--- src/rtl/serial_add_ctrl.sv ---
// serial_add_ctrl: bit-serial adder sequencer driving one external full-adder cell.
// Adds two WIDTH-bit operands LSB first, one bit per clock, then pulses done.
// Ports:
//   clk, rst_n        clock, asynchronous active-low reset
//   start             request, honoured only in IDLE
//   op_a, op_b, cin   operands and carry-in, captured when start is accepted
//   busy              high while bits are being processed
//   done              one-cycle completion pulse
//   sum, cout         registered result, held until the next completion
//   fa_a, fa_b, fa_c  full-adder inputs (decode of registers, 0 outside RUN)
//   fa_sum, fa_carry  full-adder outputs
module serial_add_ctrl #(
  parameter int unsigned WIDTH = 8
) (
  input  logic             clk,
  input  logic             rst_n,
  input  logic             start,
  input  logic [WIDTH-1:0] op_a,
  input  logic [WIDTH-1:0] op_b,
  input  logic             cin,
  output logic             busy,
  output logic             done,
  output logic [WIDTH-1:0] sum,
  output logic             cout,
  output logic             fa_a,
  output logic             fa_b,
  output logic             fa_c,
  input  logic             fa_sum,
  input  logic             fa_carry
);

  localparam int unsigned CW = $clog2(WIDTH + 1);
  localparam logic [CW-1:0] LAST_CNT = CW'(WIDTH - 1);

  typedef enum logic [1:0] {
    IDLE = 2'd0,
    RUN  = 2'd1,
    DONE = 2'd2
  } state_t;

  state_t           state_q;
  state_t           state_nx;
  logic             load_c;
  logic             last_c;
  logic [WIDTH-1:0] a_sh;
  logic [WIDTH-1:0] b_sh;
  logic [WIDTH-1:0] r_sh;
  logic [WIDTH-1:0] r_nx_c;
  logic             carry_q;
  logic [CW-1:0]    cnt_q;
  logic             busy_q;
  logic             done_q;
  logic [WIDTH-1:0] sum_q;
  logic             cout_q;

  // Result shift register input: new sum bit enters at the MSB end.
  generate
    if (WIDTH == 1) begin : g_r_one
      assign r_nx_c = fa_sum;
    end else begin : g_r_many
      assign r_nx_c = {fa_sum, r_sh[WIDTH-1:1]};
    end
  endgenerate

  // State register.
  always_ff @(posedge clk or negedge rst_n) begin
    if (!rst_n) begin
      state_q <= IDLE;
    end else begin
      state_q <= state_nx;
    end
  end

  // Next-state decode; DONE always falls back to IDLE after one cycle.
  always_comb begin
    state_nx = state_q;
    load_c   = 1'b0;
    last_c   = 1'b0;
    case (state_q)
      IDLE: begin
        if (start) begin
          load_c   = 1'b1;
          state_nx = RUN;
        end
      end
      RUN: begin
        if (cnt_q == LAST_CNT) begin
          last_c   = 1'b1;
          state_nx = DONE;
        end
      end
      DONE: begin
        state_nx = IDLE;
      end
      default: begin
        state_nx = IDLE;
      end
    endcase
  end

  // Operand/result shifters, carry flop and bit counter.
  always_ff @(posedge clk or negedge rst_n) begin
    if (!rst_n) begin
      a_sh    <= '0;
      b_sh    <= '0;
      r_sh    <= '0;
      carry_q <= 1'b0;
      cnt_q   <= '0;
      sum_q   <= '0;
      cout_q  <= 1'b0;
    end else if (load_c) begin
      a_sh    <= op_a;
      b_sh    <= op_b;
      carry_q <= cin;
      cnt_q   <= '0;
    end else if (state_q == RUN) begin
      a_sh    <= a_sh >> 1;
      b_sh    <= b_sh >> 1;
      r_sh    <= r_nx_c;
      carry_q <= fa_carry;
      cnt_q   <= cnt_q + CW'(1);
      if (last_c) begin
        sum_q  <= r_nx_c;
        cout_q <= fa_carry;
      end
    end
  end

  // Status flags registered from the next state so they line up with it.
  always_ff @(posedge clk or negedge rst_n) begin
    if (!rst_n) begin
      busy_q <= 1'b0;
      done_q <= 1'b0;
    end else begin
      busy_q <= (state_nx == RUN);
      done_q <= (state_nx == DONE);
    end
  end

  assign busy = busy_q;
  assign done = done_q;
  assign sum  = sum_q;
  assign cout = cout_q;

  // Adder inputs are gated by RUN so the cell sees zeros when idle.
  assign fa_a = (state_q == RUN) & a_sh[0];
  assign fa_b = (state_q == RUN) & b_sh[0];
  assign fa_c = (state_q == RUN) & carry_q;

endmodule

--- config.mk ---
export PLATFORM = asap7
export DESIGN_NAME = serial_add_ctrl
export DESIGN_NICKNAME = d
export VERILOG_FILES = /design/src/rtl/serial_add_ctrl.sv
export SDC_FILE = /design/constraint.sdc
export NUM_CORES = 1
export LEC_CHECK = 0
export BUFFER_PORTS_ARGS = -buffer_cell BUFx2_ASAP7_75t_R
export CELL_PAD_IN_SITES_DETAIL_PLACEMENT = 0
export CELL_PAD_IN_SITES_GLOBAL_PLACEMENT = 2
export CORE_MARGIN = 1
export CORE_UTILIZATION = 40
export CORNER = TC
export DETAILED_ROUTE_END_ITERATION = 7
export PLACE_DENSITY_LB_ADDON = 0.12
export SLEW_MARGIN = 30
export SYNTH_ARGS = -nofsm -noshare
export SYNTH_HDL_FRONTEND = slang
export SYNTH_SLANG_ARGS = --single-unit
--- constraint.sdc ---
# times in ps, capacitances in fF
create_clock -name clk -period 426 [get_ports clk]
set_input_delay 85.2 -clock clk [delete_from_list [all_inputs] [get_ports clk]]
set_output_delay 85.2 -clock clk [all_outputs]
set_load 1 [all_outputs]
--- asap7_excerpts/config.mk ---
# From asap7/config.mk (excerpt)
# The design's config.mk overrides what is set with ?=.
export DONT_USE_CELLS          = *x1p*_ASAP7* *xp*_ASAP7*
export DONT_USE_CELLS          += SDF* ICG*
export PLACE_DENSITY ?= 0.60
export MIN_ROUTING_LAYER       ?= M2
export MIN_CLK_ROUTING_LAYER   ?= M4
export MAX_ROUTING_LAYER       ?= M7
--- asap7_excerpts/tech.lef ---
# From asap7/lef/asap7_tech_1x_201209.lef (excerpt)
LAYER M1
  TYPE ROUTING ;
  DIRECTION VERTICAL ;
  PITCH 0.036 ;
  WIDTH 0.018 ;
END M1
LAYER M2
  TYPE ROUTING ;
  DIRECTION HORIZONTAL ;
  WIDTH 0.018 ;
  PITCH 0.045 0.036 ;
END M2
LAYER M3
  TYPE ROUTING ;
  DIRECTION VERTICAL ;
  PITCH 0.036 ;
  WIDTH 0.018 ;
END M3
LAYER M4
  TYPE ROUTING ;
  DIRECTION HORIZONTAL ;
  PITCH 0.048 ;
  WIDTH 0.024 ;
END M4
LAYER M5
  TYPE ROUTING ;
  DIRECTION VERTICAL ;
  PITCH 0.048 ;
  WIDTH 0.024 ;
END M5
LAYER M6
  TYPE ROUTING ;
  DIRECTION HORIZONTAL ;
  PITCH 0.064 ;
  WIDTH 0.032 ;
END M6
LAYER M7
  TYPE ROUTING ;
  DIRECTION VERTICAL ;
  PITCH 0.064 ;
  WIDTH 0.032 ;
  TYPE ROUTING ;
  DIRECTION VERTICAL ;
END M7
# From asap7/lef/asap7sc7p5t_28_R_1x_220121a.lef (excerpt)
SITE asap7sc7p5t
  CLASS CORE ;
  SIZE 0.054 BY 0.270 ;
END asap7sc7p5t
--- asap7_excerpts/setRC.tcl ---
# From asap7/setRC.tcl (excerpt)
# Resistance in kohm and capacitance in fF, per um of wire. Final timing uses extracted values instead.
set_layer_rc -layer M2 -resistance 4.62311E-02 -capacitance 1.84542E-01
set_layer_rc -layer M3 -resistance 3.63251E-02 -capacitance 1.53955E-01
set_layer_rc -layer M4 -resistance 2.03083E-02 -capacitance 1.89434E-01
set_layer_rc -layer M5 -resistance 1.93005E-02 -capacitance 1.71593E-01
set_layer_rc -layer M6 -resistance 1.18619E-02 -capacitance 1.76146E-01
set_layer_rc -layer M7 -resistance 1.25311E-02 -capacitance 1.47030E-01
set_wire_rc -signal -resistance 3.23151E-02 -capacitance 1.73323E-01
set_wire_rc -clock -resistance 5.13971E-02 -capacitance 1.44549E-01
--- asap7_excerpts/cells.lib ---
/* Parts of the Liberty data used for synthesis and timing (excerpt, values as in the source).
   Cells: for some kinds of gate, the type with the most total area after synthesis of run 1. Some
   cells of the worst setup path after synthesis of run 1 are included. Delay tables are given for
   some arcs of that path, cut to the rows and columns near its slews and loads. Units and nominal
   conditions, the same in each file, are given once. Everything else is left out. */
/* asap7/lib/NLDM/asap7sc7p5t_AO_RVT_TT_nldm_211120.lib.gz */
library (asap7sc7p5t_AO_RVT_TT_nldm_211120) {
  delay_model : table_lookup;
  capacitive_load_unit (1,ff);
  leakage_power_unit : "1pW";
  time_unit : "1ps";
  voltage_unit : "1V";
  input_threshold_pct_fall : 50;
  input_threshold_pct_rise : 50;
  nom_temperature : 25;
  nom_voltage : 0.7;
  output_threshold_pct_fall : 50;
  output_threshold_pct_rise : 50;
  slew_lower_threshold_pct_fall : 10;
  slew_lower_threshold_pct_rise : 10;
  slew_upper_threshold_pct_fall : 90;
  slew_upper_threshold_pct_rise : 90;
  operating_conditions (PVT_0P7V_25C) {
    process : 1;
    temperature : 25;
    voltage : 0.7;
  }
  cell (AO22x1_ASAP7_75t_R) {
    area : 0.13122;
    leakage_power () {
      value : 109.675;
    }
    pin (Y) {
      direction : output;
      function : "(A1 * A2) + (B1 * B2)";
      max_capacitance : 46.08;
    }
    pin (A1) {
      direction : input;
      capacitance : 0.373286;
    }
    pin (A2) {
      direction : input;
      capacitance : 0.408576;
    }
    pin (B1) {
      direction : input;
      capacitance : 0.396932;
    }
    pin (B2) {
      direction : input;
      capacitance : 0.423442;
    }
  }
}
/* asap7/lib/NLDM/asap7sc7p5t_INVBUF_RVT_TT_nldm_220122.lib.gz */
library (asap7sc7p5t_INVBUF_RVT_TT_nldm_211120) {
  lu_table_template (delay_template_7x7_x1) {
    variable_1 : input_net_transition;
    variable_2 : total_output_net_capacitance;
  }
  cell (BUFx2_ASAP7_75t_R) {
    area : 0.0729;
    pin (Y) {
      direction : output;
      function : "A";
      max_capacitance : 92.16;
      timing () {
        related_pin : "A";
        timing_sense : positive_unate;
        timing_type : combinational;
        cell_rise (delay_template_7x7_x1) {
          index_1 ("20, 40");
          index_2 ("5.76, 11.52");
          values ( \
            "31.5351, 43.0399", \
            "37.1229, 48.6769" \
          );
        }
      }
    }
    pin (A) {
      direction : input;
      capacitance : 0.534279;
    }
  }
  cell (BUFx3_ASAP7_75t_R) {
    area : 0.08748;
    pin (Y) {
      direction : output;
      function : "A";
      max_capacitance : 92.16;
      timing () {
        related_pin : "A";
        timing_sense : positive_unate;
        timing_type : combinational;
        cell_rise (delay_template_7x7_x1) {
          index_1 ("10, 20, 40, 80");
          index_2 ("5.76, 11.52");
          values ( \
            "23.7218, 31.6066", \
            "26.961, 34.7612", \
            "32.3295, 40.228", \
            "39.5581, 47.4627" \
          );
        }
      }
    }
    pin (A) {
      direction : input;
      capacitance : 0.62959;
    }
  }
  cell (INVx1_ASAP7_75t_R) {
    area : 0.04374;
    leakage_power () {
      value : 51.1588;
    }
    pin (Y) {
      direction : output;
      function : "!A";
      max_capacitance : 46.08;
    }
    pin (A) {
      direction : input;
      capacitance : 0.619928;
    }
  }
}
/* asap7/lib/NLDM/asap7sc7p5t_OA_RVT_TT_nldm_211120.lib.gz */
library (asap7sc7p5t_OA_RVT_TT_nldm_211120) {
  cell (OAI22x1_ASAP7_75t_R) {
    area : 0.1458;
    leakage_power () {
      value : 175.944;
    }
    pin (Y) {
      direction : output;
      function : "(!A1 * !A2) + (!B1 * !B2)";
      max_capacitance : 46.08;
    }
    pin (A1) {
      direction : input;
      capacitance : 1.07027;
    }
    pin (A2) {
      direction : input;
      capacitance : 1.2082;
    }
    pin (B1) {
      direction : input;
      capacitance : 0.978748;
    }
    pin (B2) {
      direction : input;
      capacitance : 1.12179;
    }
  }
}
/* asap7/lib/NLDM/asap7sc7p5t_SEQ_RVT_TT_nldm_220123.lib */
library (asap7sc7p5t_SEQ_RVT_TT_nldm_220123) {
  lu_table_template (delay_template_7x7) {
    variable_1 : input_net_transition;
    variable_2 : total_output_net_capacitance;
  }
  cell (DFFASRHQNx1_ASAP7_75t_R) {
    area : 0.37908;
    leakage_power () {
      value : 288.555;
    }
    pin (QN) {
      direction : output;
      function : "IQN";
      max_capacitance : 46.08;
      timing () {
        related_pin : "CLK";
        timing_sense : non_unate;
        timing_type : rising_edge;
        cell_rise (delay_template_7x7) {
          index_1 ("5, 10");
          index_2 ("0.72, 1.44");
          values ( \
            "51.286, 56.4726", \
            "53.0107, 58.1956" \
          );
        }
      }
    }
    pin (CLK) {
      direction : input;
      capacitance : 0.462899;
    }
    pin (D) {
      direction : input;
      capacitance : 0.561679;
    }
    pin (RESETN) {
      direction : input;
      capacitance : 0.73979;
    }
    pin (SETN) {
      direction : input;
      capacitance : 1.07945;
    }
    ff (IQN,IQNN) {
      clear : "!SETN";
      clocked_on : "CLK";
      next_state : "!D";
      preset : "!RESETN";
    }
  }
}
/* asap7/lib/NLDM/asap7sc7p5t_SIMPLE_RVT_TT_nldm_211120.lib.gz */
library (asap7sc7p5t_SIMPLE_RVT_TT_nldm_211120) {
  lu_table_template (delay_template_7x7_x1) {
    variable_1 : input_net_transition;
    variable_2 : total_output_net_capacitance;
  }
  cell (AND3x1_ASAP7_75t_R) {
    area : 0.08748;
    leakage_power () {
      value : 100.76;
    }
    pin (Y) {
      direction : output;
      function : "(A * B * C)";
      max_capacitance : 46.08;
      timing () {
        related_pin : "B";
        timing_sense : positive_unate;
        timing_type : combinational;
        cell_rise (delay_template_7x7_x1) {
          index_1 ("20, 40, 80, 160");
          index_2 ("0.72, 1.44, 2.88");
          values ( \
            "26.3619, 30.0796, 36.5231", \
            "30.2558, 34.1009, 40.6426", \
            "36.0929, 39.9638, 46.6283", \
            "44.0733, 48.1499, 54.9234" \
          );
        }
      }
    }
    pin (A) {
      direction : input;
      capacitance : 0.589755;
    }
    pin (B) {
      direction : input;
      capacitance : 0.553015;
    }
    pin (C) {
      direction : input;
      capacitance : 0.55229;
    }
  }
}
# [Yosys cells after proc, flatten, opt, wreduce, memory -nomap -nowiden]
# Cells that the tools add are included.
[op_classes] n_eq_ne=4 n_bitwise=4 addsub=1 n_mux=15 reduce_logical=4
[ops] cell="$mux W8" n=4
[ops] cell="$mux W4" n=2
[ops] cell="$mux W1" n=6
[ops] cell="$add A4 B1 Y4 const B" n=1
[ops] cell="$eq A2 B1 Y1 const B" n=2
[ops] cell="$eq A4 B3 Y1 const B" n=1
[ops] cell="$mux W2" n=2
[ops] cell="$pmux W2 S2" n=1
[ops] cell="$and A1 B1 Y1" n=3
[ops] cell="$reduce_and A3 Y1" n=1
[ops] cell="$eq A2 B2 Y1 const B" n=1
[ops] cell="$logic_not A2 Y1" n=1
[ops] cell="$reduce_and A2 Y1" n=1
[ops] cell="$reduce_bool A2 Y1" n=1
[ops] cell="$not A1 Y1" n=1
[totals] wordCells=38 inputBits=22 output_inout_bits=14 reg_bits=42

# [Logic depth before layout (Yosys ltp)]
# Gate-level depths: netlist of run 1.
[logic_depth] depth_word=4 depth_mapped=5 ltp_nobuf=4

# [Worst setup path before layout of run 1]
# Ideal clock, no wire load.
[synth_path] path_kind="register to output" start="register done (netlist name)" end="output fa_a" path_buffers=2 required_ps=340.8 path_stages_with_launch=4 setup_slack_ps=189.0 arrival_time_ps=151.8 path_cell_list="DFFASRHQNx1 > BUFx3 > BUFx2 > AND3x1"
[synth_lines] item="end, declared" line_no="25" rtl="output logic fa_a,"

# [Use of the excerpt's cells after synthesis of run 1]
[synth_cell_usage] lib_cell="DFFASRHQNx1" n=39 total_area_um2=14.784
[synth_cell_usage] lib_cell="AO22x1" n=24 total_area_um2=3.149
[synth_cell_usage] lib_cell="INVx1" n=33 total_area_um2=1.443
[synth_cell_usage] lib_cell="AND3x1" n=12 total_area_um2=1.050
[synth_cell_usage] lib_cell="OAI22x1" n=6 total_area_um2=0.875
[synth_cell_usage] lib_cell="BUFx2" n=8 total_area_um2=0.583
[synth_cell_usage] lib_cell="BUFx3" n=2 total_area_um2=0.175
[synth_cell_usage] lib_cell="types not in the excerpt (14)" n=66 total_area_um2=6.401
[synth_cell_usage] lib_cell="total" n=190 total_area_um2=28.460

# [Slew, load and delay along the worst setup path after synthesis of run 1]
# Ideal clock, no wire load.
[synth_launch] path_kind="register to output" launch_clock_arrival_ps=0.0
[synth_path_arcs] lib_cell="DFFASRHQNx1" arc="CLK to QN" edge_in_out="rise to rise" in_slew_ps=0.0 fanout=2 load_fF=1.25 cell_delay_ps=53.4
[synth_path_arcs] lib_cell="BUFx3" arc="A to Y" edge_in_out="rise to rise" in_slew_ps=24.4 fanout=10 load_fF=5.85 cell_delay_ps=28.3
[synth_path_arcs] lib_cell="BUFx2" arc="A to Y" edge_in_out="rise to rise" in_slew_ps=21.5 fanout=10 load_fF=8.84 cell_delay_ps=38.1
[synth_path_arcs] lib_cell="AND3x1" arc="B to Y" edge_in_out="rise to rise" in_slew_ps=42.3 fanout=1 load_fF=1.00 cell_delay_ps=32.1
[synth_path_end] arrival_time_ps=151.8 required_ps=340.8 setup_slack_ps=189.0

==> flow_metrics.env, run 1 <==
export IMPL_critPathCaptureType="primary output"
export IMPL_clkSlewWorstSetupHoldPaths_ps=41
export IMPL_gp_congestion=0.524
export IMPL_cts_resized_gates=0
export IMPL_cts_sinks=39
export IMPL_fin_tns_setup_ps=0
export IMPL_first_iter_violations=17
export IMPL_power_density_nw_per_um2=13800
export IMPL_avgSynthCellArea_um2=0.150
export IMPL_hold_buffers=0
export IMPL_yosysSeqAreaShare_pct=51.9
export IMPL_portBuffers=35
export IMPL_clk_latency_ps=54
export IMPL_dp_hpwl_um=373
export IMPL_dp_cells=314
export IMPL_hold_path_class="in -> reg"
export IMPL_multi_input_area_um2=11.3
export IMPL_outcome="finished, final reports clean"
export IMPL_ys_seq_elements=39
export IMPL_grt_pass1_vias=1873
export IMPL_rsz0062_at_grt="false"
export IMPL_critPathArrivalTime_ps=230
export IMPL_ff_latch_area_um2=14.8
export IMPL_setup_violations_final=0
export IMPL_start_util_pct=42.0
export IMPL_nNetsFinal=283
export IMPL_grt_first_pass_wirelength_um=865
export IMPL_wl_per_cell_um=1.63
export IMPL_cts_inserted_buffers=5
export IMPL_synth_top_area_share_pct=51.9
export IMPL_cts_setup_buffers=0
export IMPL_wl_m3_um=251
export IMPL_wl_m4_um=32
export IMPL_maxCapViolations=0
export IMPL_grt_util_all_layers_pct=6.10
export IMPL_start_kind="flip-flop"
export IMPL_grt_max_degree=40
export IMPL_synthesis_area_um2=28.5
export IMPL_ys_flop_type="DFFASRHQNx1"
export IMPL_synth_cell_types=21
export IMPL_critPathKind="reg -> out"
export IMPL_setup_slack_ps=111
export IMPL_synth_area_top_cells="DFFASRHQNx1 52%, AO22x1 11%, AO21x1 6.8%"
export IMPL_synth_warnings=1
export IMPL_fin_crit_sh_pct=73.9
export IMPL_drv_slew=0
export IMPL_power_leakage_uw=0.0198
export IMPL_syn2layout_area_growth_pct=20.5
export IMPL_slowest_stage="DFFASRHQNx1"
export IMPL_wl_m2_um=223
export IMPL_worstMarginPinSlew_ps=172
export IMPL_hold_slack_ps=46.0
export IMPL_diodes=0
export IMPL_pre_cts_slack_ps=128
export IMPL_detail_route_antenna_nets=0
export IMPL_finalHoldViolCount=0
export IMPL_clockRootBuffer="BUFx2"
export IMPL_cts_htree_levels=2
export IMPL_via_per_inst=6.08
export IMPL_dieArea_um2=109
export IMPL_core_rowCount=30
export IMPL_core_area_um2=67.8
export IMPL_async_reset_ff_share_pct=100
export IMPL_crit_fanout=13
export IMPL_die_height_um=10.4
export IMPL_crit_path_max_incr_delay_ps=67
export IMPL_grt_overflow=0
export IMPL_drive_gt1_share_pct=23.3
export IMPL_die_x_um=10.4
export IMPL_fin_worst_skew_ps=4.64
export IMPL_route_vias_total=1959
export IMPL_cp_cell_sequence="INVx1, AND3x1, BUFx2"
export IMPL_clockBufferDepth=2
export IMPL_io_pins=36
export IMPL_drt_total_wl_um=525
export IMPL_vdd_drop_max_mv=2.66
export IMPL_fin_cells=322
export IMPL_nFillCells=407
export IMPL_layout_min_cycle_time_ps=315
export IMPL_cts_tree="done"
export IMPL_synth_cells=190
export IMPL_synth_area_leader_cell="DFFASRHQNx1"
export IMPL_slew_headroom_pct=46.3
export IMPL_fmax_mhz=3180
export IMPL_drc=0
export IMPL_dr_pass1_iters=2
export IMPL_crit_required_ps=341
## layer usage
metal	vias up	share of wire [%]	global-route usage [%]
M6	0	0	0
M2	1104	42	14.0
M7	-	0	0
M4	23	6.1	2.22
M1	752	-	-
M5	0	3.6	1.96
M3	80	48	11.7
## layout by cell type (no fill, tap or decap), drive strengths merged, types with 6 or more instances in the layout
| cell type | n |
|---|---|
| DFFASRHQN | 39 |
| AND2 | 11 |
| INV | 36 |
| AOI21 | 14 |
| AO21 | 24 |
| OAI22 | 6 |
| AND3 | 12 |
| TIEHI | 39 |
| AO22 | 24 |
| BUF | 42 |
## per-stage QoR
step / power, µW / util (%) / instance area (µm²)
2_1_floorplan: 386 / - / 30.1
3_3_place_gp: 426 / 49.7 / 33.7
3_5_place_dp: 426 / 49.7 / 33.7
4_1_cts: 477 / 50.6 / 34.3
5_1_grt: 494 / 50.6 / 34.3
6_report: 473 / 50.6 / 34.3
## cell families after synthesis
logic type | count (synthesis) | synth area share (%)
AO/OA/AOI/OAI | 70 | 28.2
buffers and inverters | 44 | 8.25
flip-flops | 39 | 51.9
AND/OR/NAND/NOR | 36 | 11.5
other | 1 | 0.154
## worst max-delay path, delay by kind of cell (launching register included)
| family | cells | cell delay, ps |
|---|---|---|
| buffers and inverters | 2 | 68 |
| DFF | 1 | 67 |
| and+or+nand+nor | 1 | 40 |
## where the power goes
group / internal [µW] / switching (µW) / leakage [µW] / total, µW
sequential: 166 / 36.6 / 0.00655 / 203
clock: 15.1 / 38.2 / 0.000597 / 53.3
combinational: 107 / 110 / 0.0127 / 217
## flip-flops by register name (all words and copies together) (netlist names)
name and flops:
done 1, b_sh 8, busy 1, a_sh 8, carry_q 1, sum 8
cnt_q 4, r_sh 7, cout 1
## cells in the mapped netlist, types with 2 or more instances
| master | count |
|---|---|
| AO21x1 | 22 |
| INVx1 | 33 |
| BUFx2 | 8 |
| AO32x1 | 2 |
| AO22x1 | 24 |
| BUFx3 | 2 |
| AND3x1 | 12 |
| OR2x2 | 2 |
| NOR2x1 | 4 |
| OAI22x1 | 6 |
| DFFASRHQNx1 | 39 |
| OR3x1 | 2 |
| AND2x2 | 11 |
| AOI21x1 | 14 |
| AO21x2 | 2 |
| AND4x1 | 2 |
## worst paths after layout
check                      startpoint  endpoint  slack, ps  cells past startpoint
min in group asynchronous       rst_n    sum[3]         55                      1
max                              busy      fa_a        111                      3
max reg2reg                      busy    sum[0]        127                      4
min reg2reg                   r_sh[6]    sum[5]         54                      1
min                            fa_sum    sum[7]         46                      2
max in group asynchronous       rst_n  cnt_q[2]        332                      1
## layout make-up
cell class	count	share of cell area (%)
flip-flops and latches	39	43.1
well taps	60	5.10
tie cells	39	4.97
repair buffers	37	7.95
inverters	33	4.21
clock inverters	3	0.680
clock buffers	5	1.06
multi-input cells	106	32.9
Note: power is estimated with default switching activity, not from simulation.
==> run 2, diff against run 1 <==
Settings changed: CORE_UTILIZATION 40 to 38.
Clock period 426 ps to 300 ps, I/O delays scaled along.
==> run 2 against run 1 <==
Sequential power rose by 42%. Worst hold slack got worse by 25 ps. Final cell count rose by 1.9%. Register-to-register slack got worse by 91 ps. Largest power group unchanged. Setup slack got worse by 100 ps. Highest routed layer unchanged. Utilization fell by 2.1 points. Clock skew fell by 0.16 ps. Largest cell class unchanged.
==> flow_metrics.env, run 2 (synthesized netlist as in run 1, its figures left out) <==
export IMPL_final_cell_area_um2=34.8
export IMPL_nFillCells=419
export IMPL_crit_end="fa_c"
export IMPL_final_common_cell="BUFx2"
export IMPL_grt_pass1_vias=1907
export IMPL_crit_fanout=16
export IMPL_cts_tree="done"
export IMPL_diodes=0
export IMPL_reg2reg_to="sum[1]"
export IMPL_clockRootBuffer="BUFx2"
export IMPL_clkSlewWorstSetupHoldPaths_ps=39
export IMPL_grt_overflow=0
export IMPL_dieArea_um2=114
export IMPL_grt_max_degree=40
export IMPL_io_pins=36
export IMPL_drv_slew=0
export IMPL_worstMarginPinSlew_ps=176
export IMPL_dr_pass1_iters=2
export IMPL_worstReg2RegStart="busy"
export IMPL_drc=0
export IMPL_fin_crit_sh_pct=96.8
export IMPL_start_util_pct=39.6
export IMPL_final_cell_mix="40 x BUFx2, 39 x DFFASRHQNx1, 39 x TIEHIx1"
export IMPL_first_iter_violations=42
export IMPL_cts_htree_levels=2
export IMPL_crit_start="done"
export IMPL_fin_worst_skew_ps=4.48
export IMPL_vdd_drop_max_mv=4.54
export IMPL_cts_inserted_buffers=5
export IMPL_worst_r2r_cell_count=4
export IMPL_multi_input_area_um2=11.3
export IMPL_fmax_mhz=3440
export IMPL_power_density_nw_per_um2=19800
export IMPL_r2r_slack_ps=36
export IMPL_finalHoldViolCount=0
export IMPL_die_x_um=10.7
export IMPL_gp_congestion=0.508
export IMPL_dp_hpwl_um=367
export IMPL_crit_required_ps=240
export IMPL_portBuffers=35
export IMPL_place_area_um2=34.0
export IMPL_setup_violations_final=0
export IMPL_outcome="finished, final reports clean"
export IMPL_hold_path_class="in -> reg"
export IMPL_via_per_inst=6.08
export IMPL_rsz0062_at_grt="false"
export IMPL_drive_gt1_share_pct=24.4
export IMPL_clockBufferDepth=2
export IMPL_crit_path_max_incr_delay_ps=77
export IMPL_cp_cell_sequence="BUFx3, AND3x1, BUFx2"
export IMPL_route_vias_total=1994
export IMPL_drt_total_wl_um=547
export IMPL_clk_latency_ps=54
export IMPL_syn2layout_area_growth_pct=22.4
export IMPL_power_leakage_uw=0.0208
export IMPL_fin_tns_setup_ps=0
export IMPL_core_rowCount=31
export IMPL_die_height_um=10.7
export IMPL_nNetsFinal=287
export IMPL_core_area_um2=71.9
export IMPL_critPathCaptureType="primary output"
export IMPL_maxCapViolations=0
export IMPL_cts_sinks=39
export IMPL_ff_latch_area_um2=14.8
export IMPL_utilization_pct=48.5
export IMPL_detail_route_antenna_nets=0
export IMPL_layout_min_cycle_time_ps=290
export IMPL_critPathKind="reg -> out"
export IMPL_critPathArrivalTime_ps=230
export IMPL_wl_per_cell_um=1.67
export IMPL_slowest_stage="DFFASRHQNx1"
export IMPL_grt_first_pass_wirelength_um=900
export IMPL_slew_headroom_pct=45.1
export IMPL_grt_util_all_layers_pct=6.26
export IMPL_start_kind="flip-flop"
==> run 2: per-layer routing <==
metal	vias to the layer above	routed length, µm	GRT usage [%]
M1	760	-	-
M2	1125	226	14.1
M3	85	256	12.0
M4	24	36	2.16
M5	0	27	2.44
M6	0	0	0
M7	-	0	0
==> run 2: worst min path at each step <==
stage,start,endpoint,slack (ps),depth (start not counted)
2_1_floorplan,rst_n,a_sh[0],39,0
3_3_place_gp,r_sh[1],sum[0],61,1
3_5_place_dp,r_sh[1],sum[0],61,1
4_1_cts,fa_sum,r_sh[7],19,2
5_1_grt,op_a[7],a_sh[7],17,2
6_report,op_a[7],a_sh[7],21,2
==> run 2: final cells by class <==
type	count	area share (%)
Clock buffer	6	1.63
Tie cell	39	4.90
Inverter	33	4.14
Tap cell	62	5.19
Sequential cell	39	42.4
Timing Repair Buffer	41	8.83
Multi-Input combinational cell	106	32.4
Clock inverter	2	0.502
==> run 2: timing repair <==
action / in CTS / in global routing
endpoints found under the setup margin: 0 / 2
setup buffers: 0 / 1
endpoints found under the hold margin: 0 / 0
hold buffers: 0 / 0
gates resized for setup: 0 / 0
==> run 2: metrics by stage <==
step | setup slack (ps) | cells | total power, µW | hold slack, ps
after global routing | 0.548 | 328 | 722 | 17.0
after detailed placement | 33.9 | 319 | 609 | 60.9
final | 9.58 | 328 | 690 | 21.3
after floorplan | 71.5 | 228 | 548 | 38.8
after CTS | 4.65 | 327 | 696 | 18.9
after global placement | 37.7 | 319 | 608 | 61.4
==> run 2: power by group <==
group	internal (µW)	switching [µW]
clock	34.2	55.0
sequential	236	52.2
combinational	156	156
==> run 2: worst max-delay path, delay by kind of cell (launching register included) <==
kind	cells	cell delay, ps
flops	1	77
simple gates	1	33
buf+inv	2	62
==> run 3, diff against run 2 <==
Settings changed: REMOVE_ABC_BUFFERS from default to 1.
==> run 3 against run 2 <==
Clock-buffer cell count rose by 2. First-iteration DRC count fell by 21%. Sequential power barely moved. Final cell count rose by 0.61%. Fmax rose by 2.1%. Setup slack improved by 6.0 ps. Critical path type unchanged. Largest cell class unchanged. Largest power group unchanged.
==> flow_metrics.env, run 3 (synthesized netlist as in run 1, its figures left out) <==
export IMPL_cts_sinks=39
export IMPL_critPathArrivalTime_ps=224
export IMPL_dr_pass1_iters=4
export IMPL_final_cell_mix="40 x BUFx2, 39 x DFFASRHQNx1, 39 x TIEHIx1"
export IMPL_die_x_um=10.7
export IMPL_grt_max_degree=40
export IMPL_nNetsFinal=289
export IMPL_start_util_pct=39.6
export IMPL_crit_fanout=8
export IMPL_fin_cells=330
export IMPL_first_iter_violations=33
export IMPL_core_area_um2=71.9
export IMPL_syn2layout_area_growth_pct=23.9
export IMPL_utilization_pct=49.1
export IMPL_drt_total_wl_um=550
export IMPL_worstMarginPinSlew_ps=180
export IMPL_maxUsedRoutingLayer="M5"
export IMPL_cts_htree_levels=2
export IMPL_detail_route_antenna_nets=0
export IMPL_io_pins=36
export IMPL_gp_congestion=0.507
export IMPL_layout_min_cycle_time_ps=284
export IMPL_hold_path_class="in -> reg"
export IMPL_vdd_drop_max_mv=3.68
export IMPL_pre_cts_slack_ps=48.9
export IMPL_grt_util_all_layers_pct=6.23
export IMPL_power_density_nw_per_um2=20300
export IMPL_grt_pass1_vias=1872
export IMPL_cp_top_family="buffers and inverters"
export IMPL_dieArea_um2=114
export IMPL_wl_per_cell_um=1.67
export IMPL_drv_slew=0
export IMPL_fin_crit_sh_pct=94.8
export IMPL_wl_m2_um=216
export IMPL_grt_first_pass_wirelength_um=890
export IMPL_fin_worst_skew_ps=4.35
export IMPL_clockRootBuffer="BUFx2"
export IMPL_dp_cells=320
export IMPL_critPathKind="reg -> out"
export IMPL_power_leakage_uw=0.0215
export IMPL_outcome="finished, final reports clean"
export IMPL_start_kind="flip-flop"
export IMPL_cts_tree="done"
export IMPL_crit_path_max_incr_delay_ps=70
export IMPL_grt_overflow=0
export IMPL_route_vias_total=2042
export IMPL_maxCapViolations=0
export IMPL_final_common_cell="BUFx2"
export IMPL_drc=0
export IMPL_clkSlewWorstSetupHoldPaths_ps=35
export IMPL_drive_gt1_share_pct=25.4
export IMPL_critPathCaptureType="primary output"
export IMPL_cts_inserted_buffers=5
export IMPL_portBuffers=35
export IMPL_setup_slack_ps=15.6
export IMPL_slowest_stage="DFFASRHQNx1"
export IMPL_cp_cell_sequence="INVx2, BUFx3, AND3x1, BUFx2"
export IMPL_core_rowCount=31
export IMPL_wl_m4_um=41
export IMPL_die_height_um=10.7
export IMPL_worst_path_buf_inv=3
export IMPL_clk_latency_ps=53
export IMPL_setup_violations_final=0
export IMPL_finalHoldViolCount=0
export IMPL_slew_headroom_pct=43.6
export IMPL_wl_m3_um=267
export IMPL_crit_required_ps=240
export IMPL_fmax_mhz=3520
export IMPL_diodes=0
export IMPL_totalPowerFinal_uw=715
export IMPL_clockBufferDepth=2
export IMPL_rsz0062_at_grt="false"
export IMPL_dp_hpwl_um=374
export IMPL_via_per_inst=6.19
-- run 3: final timing paths --
path	cells after the start	to	slack, ps	start
min in group asynchronous	1	sum[7]	29	rst_n
max reg2reg	4	sum[6]	46	busy
min reg2reg	1	sum[0]	59	r_sh[1]
max in group asynchronous	1	r_sh[3]	226	rst_n
max	4	fa_b	16	busy
min	2	b_sh[7]	24	op_b[7]
-- run 3: timing repair --
action / 4_1_cts / 5_1_grt
cloned: 0 / 0
hold buffers: 0 / 0
endpoints found under the setup margin: 1 / 2
setup buffers: 0 / 2
gates resized for setup: 1 / 0
-- run 3: metrics by stage --
step           cell area (µm²)  TNS (ps)  hold slack [ps]
3_5_place_dp              34.1         0             63.1
2_1_floorplan             29.2      -746             38.8
4_1_cts                   35.1         0             21.5
3_3_place_gp              34.1         0             61.3
5_1_grt                   35.3         0             19.1
6_report                  35.3         0             23.9
-- run 3: layout make-up --
| type | instances | area [µm²] |
|---|---|---|
| Tap cell | 62 | 1.81 |
| Clock buffer | 8 | 0.977 |
| Timing Repair Buffer | 43 | 3.25 |
| Fill cell | 427 | 36.6 |
| Multi-Input combinational cell | 106 | 11.3 |
| Inverter | 33 | 1.46 |
| Tie cell | 39 | 1.71 |
| Sequential cell | 39 | 14.8 |
-- run 3: where the power goes --
part | leakage [µW] | switching (µW) | total (µW) | internal [µW]
Combinational | 0.0137 | 158 | 318 | 159
Clock | 0.00126 | 50.7 | 109 | 58.7
Sequential | 0.00655 | 51.6 | 288 | 236
Total | 0.0215 | 260 | 715 | 455
-- run 3: metal layers --
metal  track usage [%]  vias to the layer above
M4                2.24                       27
M1                   -                      764
M7                   0                        -
M6                   0                        0
M2                13.9                     1158
M3                12.2                       93
M5                2.21                        0
